### src/rtl/puf_eval_controller.sv
// ============================================================================
//  Module   : puf_eval_controller
//  Purpose  : Sequences a tristate ring-oscillator PUF datapath to produce one
//             response word. Each evaluation clears the frequency counters,
//             lets the oscillators settle, opens a fixed counting window and
//             compares the two counts. VOTES evaluations are majority-voted
//             into one response bit. An LFSR step then produces the next
//             challenge, until RESP_BITS bits are collected.
//  Ports    : clk           - system clock, rising edge
//             reset         - asynchronous, active-high
//             start         - begin a run (sampled only while idle)
//             challenge_in  - seed challenge, captured on the accepted start
//             count_a/b     - frequency counter values
//             puf_challenge - challenge presented to the PUF
//             cnt_clear     - counter clear for the datapath
//             puf_enable    - oscillator count-window enable
//             busy          - high from the accepted start until done
//             done          - one-cycle pulse; response valid from this cycle
//             response      - voted response; bit i comes from challenge i
//             tie_flag      - sticky: some evaluation saw count_a == count_b
//             sat_flag      - sticky: some sampled count was all-ones
//  Revision : 1.0  initial release
// ============================================================================
`default_nettype none
`timescale 1ns/1ps

module puf_eval_controller #(
    parameter int          N         = 32,
    parameter int          CNT_W     = 16,
    parameter int          SETTLE    = 8,
    parameter int          WINDOW    = 1024,
    parameter int          VOTES     = 5,
    parameter int          RESP_BITS = 8,
    parameter logic [N-1:0] TAP_MASK = 32'h80200003
) (
    input  logic                 clk,
    input  logic                 reset,
    input  logic                 start,
    input  logic [N-1:0]         challenge_in,
    input  logic [CNT_W-1:0]     count_a,
    input  logic [CNT_W-1:0]     count_b,
    output logic [N-1:0]         puf_challenge,
    output logic                 cnt_clear,
    output logic                 puf_enable,
    output logic                 busy,
    output logic                 done,
    output logic [RESP_BITS-1:0] response,
    output logic                 tie_flag,
    output logic                 sat_flag
);

    localparam int c_ONES_W  = $clog2(VOTES + 1);
    localparam int c_BIT_W   = (RESP_BITS > 1) ? $clog2(RESP_BITS) : 1;
    localparam int c_TMR_MAX = (SETTLE > WINDOW) ? SETTLE : WINDOW;
    localparam int c_TMR_W   = $clog2(c_TMR_MAX + 1);

    localparam logic [c_ONES_W-1:0] c_VOTE_LAST = c_ONES_W'(VOTES - 1);
    localparam logic [c_ONES_W-1:0] c_HALF      = c_ONES_W'(VOTES / 2);
    localparam logic [c_BIT_W-1:0]  c_BIT_LAST  = c_BIT_W'(RESP_BITS - 1);
    localparam logic [c_TMR_W-1:0]  c_SETTLE_T  = c_TMR_W'(SETTLE);
    localparam logic [c_TMR_W-1:0]  c_WINDOW_T  = c_TMR_W'(WINDOW);
    localparam logic [c_TMR_W-1:0]  c_TMR_ONE   = c_TMR_W'(1);

    typedef enum logic [2:0] {
        S_IDLE   = 3'd0,
        S_CLEAR  = 3'd1,
        S_SETTLE = 3'd2,
        S_COUNT  = 3'd3,
        S_GUARD  = 3'd4,
        S_SAMPLE = 3'd5,
        S_DONE   = 3'd6
    } state_t;

    state_t                 r_state;
    logic [N-1:0]           r_chal;
    logic                   r_clr;
    logic                   r_en;
    logic                   r_busy;
    logic                   r_done;
    logic [RESP_BITS-1:0]   r_resp;
    logic                   r_tie;
    logic                   r_sat;
    logic [c_ONES_W-1:0]    r_vote;
    logic [c_ONES_W-1:0]    r_ones;
    logic [c_BIT_W-1:0]     r_bit;
    logic [c_TMR_W-1:0]     r_tmr;

    logic                   w_bit;
    logic                   w_tie;
    logic                   w_sat;
    logic [c_ONES_W-1:0]    w_ones_nxt;
    logic [N-1:0]           w_lfsr_nxt;

    // Sample-cycle decision; equal counts naturally give bit 0.
    assign w_bit      = (count_a > count_b);
    assign w_tie      = (count_a == count_b);
    assign w_sat      = (count_a == {CNT_W{1'b1}}) || (count_b == {CNT_W{1'b1}});
    // Vote tally including the sample being taken this cycle.
    assign w_ones_nxt = r_ones + c_ONES_W'(w_bit);
    assign w_lfsr_nxt = {r_chal[N-2:0], ^(r_chal & TAP_MASK)};

    always_ff @(posedge clk or posedge reset) begin
        if (reset) begin
            r_state <= S_IDLE;
            r_chal  <= '0;
            r_clr   <= 1'b0;
            r_en    <= 1'b0;
            r_busy  <= 1'b0;
            r_done  <= 1'b0;
            r_resp  <= '0;
            r_tie   <= 1'b0;
            r_sat   <= 1'b0;
            r_vote  <= '0;
            r_ones  <= '0;
            r_bit   <= '0;
            r_tmr   <= '0;
        end else begin
            r_done <= 1'b0;
            case (r_state)
                S_IDLE: begin
                    if (start) begin
                        r_chal  <= challenge_in;
                        r_resp  <= '0;
                        r_tie   <= 1'b0;
                        r_sat   <= 1'b0;
                        r_vote  <= '0;
                        r_ones  <= '0;
                        r_bit   <= '0;
                        r_busy  <= 1'b1;
                        r_clr   <= 1'b1;
                        r_en    <= 1'b0;
                        r_state <= S_CLEAR;
                    end
                end
                S_CLEAR: begin
                    // Timer counts cycles spent in the next state, starting at 1.
                    r_tmr <= c_TMR_ONE;
                    if (SETTLE == 0) begin
                        r_clr   <= 1'b0;
                        r_en    <= 1'b1;
                        r_state <= S_COUNT;
                    end else begin
                        r_state <= S_SETTLE;
                    end
                end
                S_SETTLE: begin
                    if (r_tmr == c_SETTLE_T) begin
                        r_tmr   <= c_TMR_ONE;
                        r_clr   <= 1'b0;
                        r_en    <= 1'b1;
                        r_state <= S_COUNT;
                    end else begin
                        r_tmr <= r_tmr + c_TMR_ONE;
                    end
                end
                S_COUNT: begin
                    if (r_tmr == c_WINDOW_T) begin
                        r_en    <= 1'b0;
                        r_state <= S_GUARD;
                    end else begin
                        r_tmr <= r_tmr + c_TMR_ONE;
                    end
                end
                S_GUARD: begin
                    // Counters resolve; counts are not trusted yet.
                    r_state <= S_SAMPLE;
                end
                S_SAMPLE: begin
                    if (w_tie) r_tie <= 1'b1;
                    if (w_sat) r_sat <= 1'b1;
                    if (r_vote != c_VOTE_LAST) begin
                        r_vote  <= r_vote + c_ONES_W'(1);
                        r_ones  <= w_ones_nxt;
                        r_clr   <= 1'b1;
                        r_state <= S_CLEAR;
                    end else begin
                        r_resp[r_bit] <= (w_ones_nxt > c_HALF);
                        r_vote        <= '0;
                        r_ones        <= '0;
                        if (r_bit != c_BIT_LAST) begin
                            r_bit   <= r_bit + c_BIT_W'(1);
                            r_chal  <= w_lfsr_nxt;
                            r_clr   <= 1'b1;
                            r_state <= S_CLEAR;
                        end else begin
                            r_done  <= 1'b1;
                            r_busy  <= 1'b0;
                            r_state <= S_DONE;
                        end
                    end
                end
                S_DONE: begin
                    r_state <= S_IDLE;
                end
                default: begin
                    r_state <= S_IDLE;
                end
            endcase
        end
    end

    assign puf_challenge = r_chal;
    assign cnt_clear     = r_clr;
    assign puf_enable    = r_en;
    assign busy          = r_busy;
    assign done          = r_done;
    assign response      = r_resp;
    assign tie_flag      = r_tie;
    assign sat_flag      = r_sat;

endmodule

`default_nettype wire

### config.mk
export PLATFORM = asap7
export DESIGN_NAME = puf_eval_controller
export DESIGN_NICKNAME = d
export VERILOG_FILES = /design/src/rtl/puf_eval_controller.sv
export SDC_FILE = /design/constraint.sdc
export NUM_CORES = 1
export LEC_CHECK = 0
export ABC_AREA = 1
export BUFFER_PORTS_ARGS = -buffer_cell BUFx2_ASAP7_75t_R
export CORE_ASPECT_RATIO = 0.7
export CORE_MARGIN = 2
export CORE_UTILIZATION = 50
export CORNER = BC
export DETAILED_ROUTE_END_ITERATION = 8
export GPL_TIMING_DRIVEN = 0
export PLACE_DENSITY_LB_ADDON = 0.15
export SLEW_MARGIN = 0
export SYNTH_ARGS = -nofsm -noshare
export SYNTH_HDL_FRONTEND = slang
export SYNTH_SLANG_ARGS = --single-unit
### constraint.sdc
# times in ps, capacitances in fF
create_clock -name clk -period 310 [get_ports clk]
set_input_delay 46.5 -clock clk [delete_from_list [all_inputs] [get_ports clk]]
set_output_delay 46.5 -clock clk [all_outputs]
set_load 5 [all_outputs]
==> results.yml <==
status:
  status: "complete, no violations"
pwr:
  clkPwrFrac_pct: 16.5
  ir_drop_v: 0.005551
  p_comb_share_pct: 51.0
  p_switching_w: 0.0007659
  swShare_pct: 42.89
  total_leakage_power_nw: 46.17
  pwr-share-seq_pct: 32.4
  internal_power_w: 0.001020
  pwr_density_cell_nw_per_um2: 21050
critical_path:
  start_kind: "flop"
  r2r-start: "r_state[0]"
  cp.required_ps: 342
  cp_top_family: "buffers and inverters"
  slowest_stage: "DFFASRHQNx1"
  critPathMaxFanout: 10
  worst-path-buf-inv: 7
  crit_chain: "INVx2, AND3x4, BUFx12f, INVx5, NOR2x2, NOR2x2, INVx2, AO21x2, BUFx6f, INVx5, BUFx6f, OA211x2, AOI21x1"
  critical_path_class: "reg2reg"
  slowest_delay_ps: 57
  crit_start: "r_state[0]"
  arrival_ps: 304
  cp-end-kind: "flop"
grt:
  grt_pass1_vias: 4862
  gr-usage-all-layers_pct: 7.117
  grt-ovfl-total: 0
  grt_pass1_wl_um: 2381
  grt_max_degree: 40
route:
  drtIter0Drc: 127
  viasPerCell: 6.607
  routed-wl-m3_um: 649
  drc_errors: 0
  m4_length_um: 135
  via_count: 5266
  drt-m2-wl_um: 592
  routedWlPerCell_um: 1.843
  wl_um: 1469
  ant_nets: 0
  first_pass_iters: 4
hold_path:
  hp-class: "in2async"
layout:
  drive_gt1_share_pct: 33.56
  fin_nets: 789
  insertedDiodeCount: 0
  postLayoutCoreUtil_pct: 64.17
  area_delta_synth_final_pct: 22.77
sta:
  grt_setup_unrepaired: "no"
  layout_setup_ws_ps: 37.56
  worst_pin_slew_ps: 114.5
  fmax_mhz: 3671
  min_period_ps: 272.4
  setup_viol: 0
  finalMaxSlewViolations: 0
  skew_ps: 2.760
  slew-limit-headroom_pct: 64.22
  post-route-period-util_pct: 87.88
  tns_ps: 0
  hold_viol: 0
cts:
  ctsRootBufferMaster: "BUFx4"
  cts_buffers: 9
  postCtsSetupBuffers: 0
  ctsResizeCount: 0
  clockBufferDepth: 2
  h-tree-depth: 3
  holdBufCountCts: 0
  clkLatencyLatePin_ps: 46
  clk_pin_slew_ps: 17
  cts_tree: "built"
  cts_num_sinks: 69
synth:
  yosysSeqAreaShare_pct: 37.86
  ys.flop_type: "DFFASRHQNx1"
  synth_common_cells: "106 x INVx1, 69 x DFFASRHQNx1, 68 x NAND2x1, 45 x AOI21x1, 32 x OA211x2"
  yosysWarnings: 1
  yosys-top-cells-area: "DFFASRHQNx1 38%, NAND2x1 8.6%, AOI21x1 7.6%"
  ys_seq_elements: 69
  ys_types: 38
  post-synth-top-count-cell: "INVx1"
  synth_top_area_share_pct: 37.86
  syn_area_per_cell_um2: 0.1303
  synthesis.area_um2: 69.08
  synthArstFlopShare_pct: 100.0
  synth_cells: 530
  yosys.area.top_type: "DFFASRHQNx1"
floorplanning:
  die_h_um: 13.83
  dieArea_um2: 249.7
  initial_utilization_pct: 52.27
  io_pins: 113
  rows: 35
  core-area_um2: 132.2
  die_width_um: 18.05
flow_run:
  maxCapViolCount: 0
placement:
  port_buffers: 112
  gp_congestion: 0.5699
  pre_cts_ws_ps: 38.10
  dpl.hpwl_um: 1206
[kinds of logic after synthesis]
group	synth area share, %
compound gates	23.05
xor+xnor	5.804
fa+ha+maj	0.3799
buf+inv	10.17
flops	37.86
other cells	0.06332
simple gates	22.67
[path summary, 6_finish.rpt]
| kind | endpoint | slack, ps | depth (start not counted) |
|---|---|---|---|
| max | puf_challenge[28] | 38 | 13 |
| min | puf_challenge[28] | 17 | 2 |
| max reg2reg | puf_challenge[28] | 38 | 13 |
| min reg2reg | puf_enable | 40 | 1 |
| max in group asynchronous | r_tmr[3] | 224 | 3 |
| min in group clk | puf_challenge[5] | 28 | 4 |
[per-stage QoR]
stage	instance area (um^2)	hold WS, ps	std cells	total power, W
floorplan	72.05	36.87	598	0.001308
global placement	82.26	38.65	780	0.001495
detailed placement	82.60	39.36	781	0.001504
CTS	84.81	21.00	797	0.001797
global route	84.81	18.12	797	0.001856
finish	84.81	17.24	797	0.001786
[layout make-up]
class / instances / area, um^2
repair buffers: 113 / 8.486
multi-input cells: 329 / 35.85
tie cells: 69 / 3.018
clock buffers: 15 / 2.143
plain buffers: 19 / 1.939
fillers: 740 / 47.36
clock inverters: 1 / 0.07290
well taps: 70 / 2.041
flip-flops and latches: 69 / 26.16
inverters: 112 / 5.103
[placed cells by master (no fill, tap or decap), types with 3 or more instances in the layout]
master,Yosys,final
BUFx2,13,125
INVx1,106,105
DFFASRHQNx1,69,69
TIEHIx1,1,69
NAND2x1,68,68
AOI21x1,45,45
OA211x2,32,32
NOR2x1,31,31
OAI21x1,23,23
AO21x1,17,17
XOR2x2,17,17
AND3x1,14,14
AND2x2,13,13
BUFx4,0,9
XNOR2x2,8,8
AO22x1,7,7
NAND3x1,6,6
OA21x2,6,6
AO32x1,6,6
AND4x1,6,6
BUFx6f,5,5
OR5x1,5,5
INVx2,3,4
NOR2x2,4,4
AND5x1,4,4
NAND2x2,3,3
BUFx12,0,3
BUFx8,0,3
[state kept, by name (all words and copies together), names as in the netlist, 3 cells and up]
| register | cells |
|---|---|
| r_ones | 3 |
| r_state | 3 |
| r_tmr | 11 |
| response | 8 |
| puf_challenge | 32 |
| r_bit | 3 |
| r_vote | 3 |
[power groups by stage]
stage	logic, W	clock network, W	registers [W]
after floorplan	0.000734	0	0.000574
after global placement	0.000909	0	0.000586
after detailed placement	0.000918	0	0.000586
after CTS	0.000920	0.000299	0.000579
after global routing	0.000958	0.000310	0.000588
final	0.000911	0.000295	0.000579
[routing by layer]
metal	vias to the layer above	track usage (%)	part of all wire, %
M4	88	2.307	9.2
M2	2805	17.21	40
M3	334	12.75	44
M1	2039	-	-
M5	0	2.797	6.3
M7	-	0	0
M6	0	0	0
No activity file was read; power rests on OpenSTA's default activity.
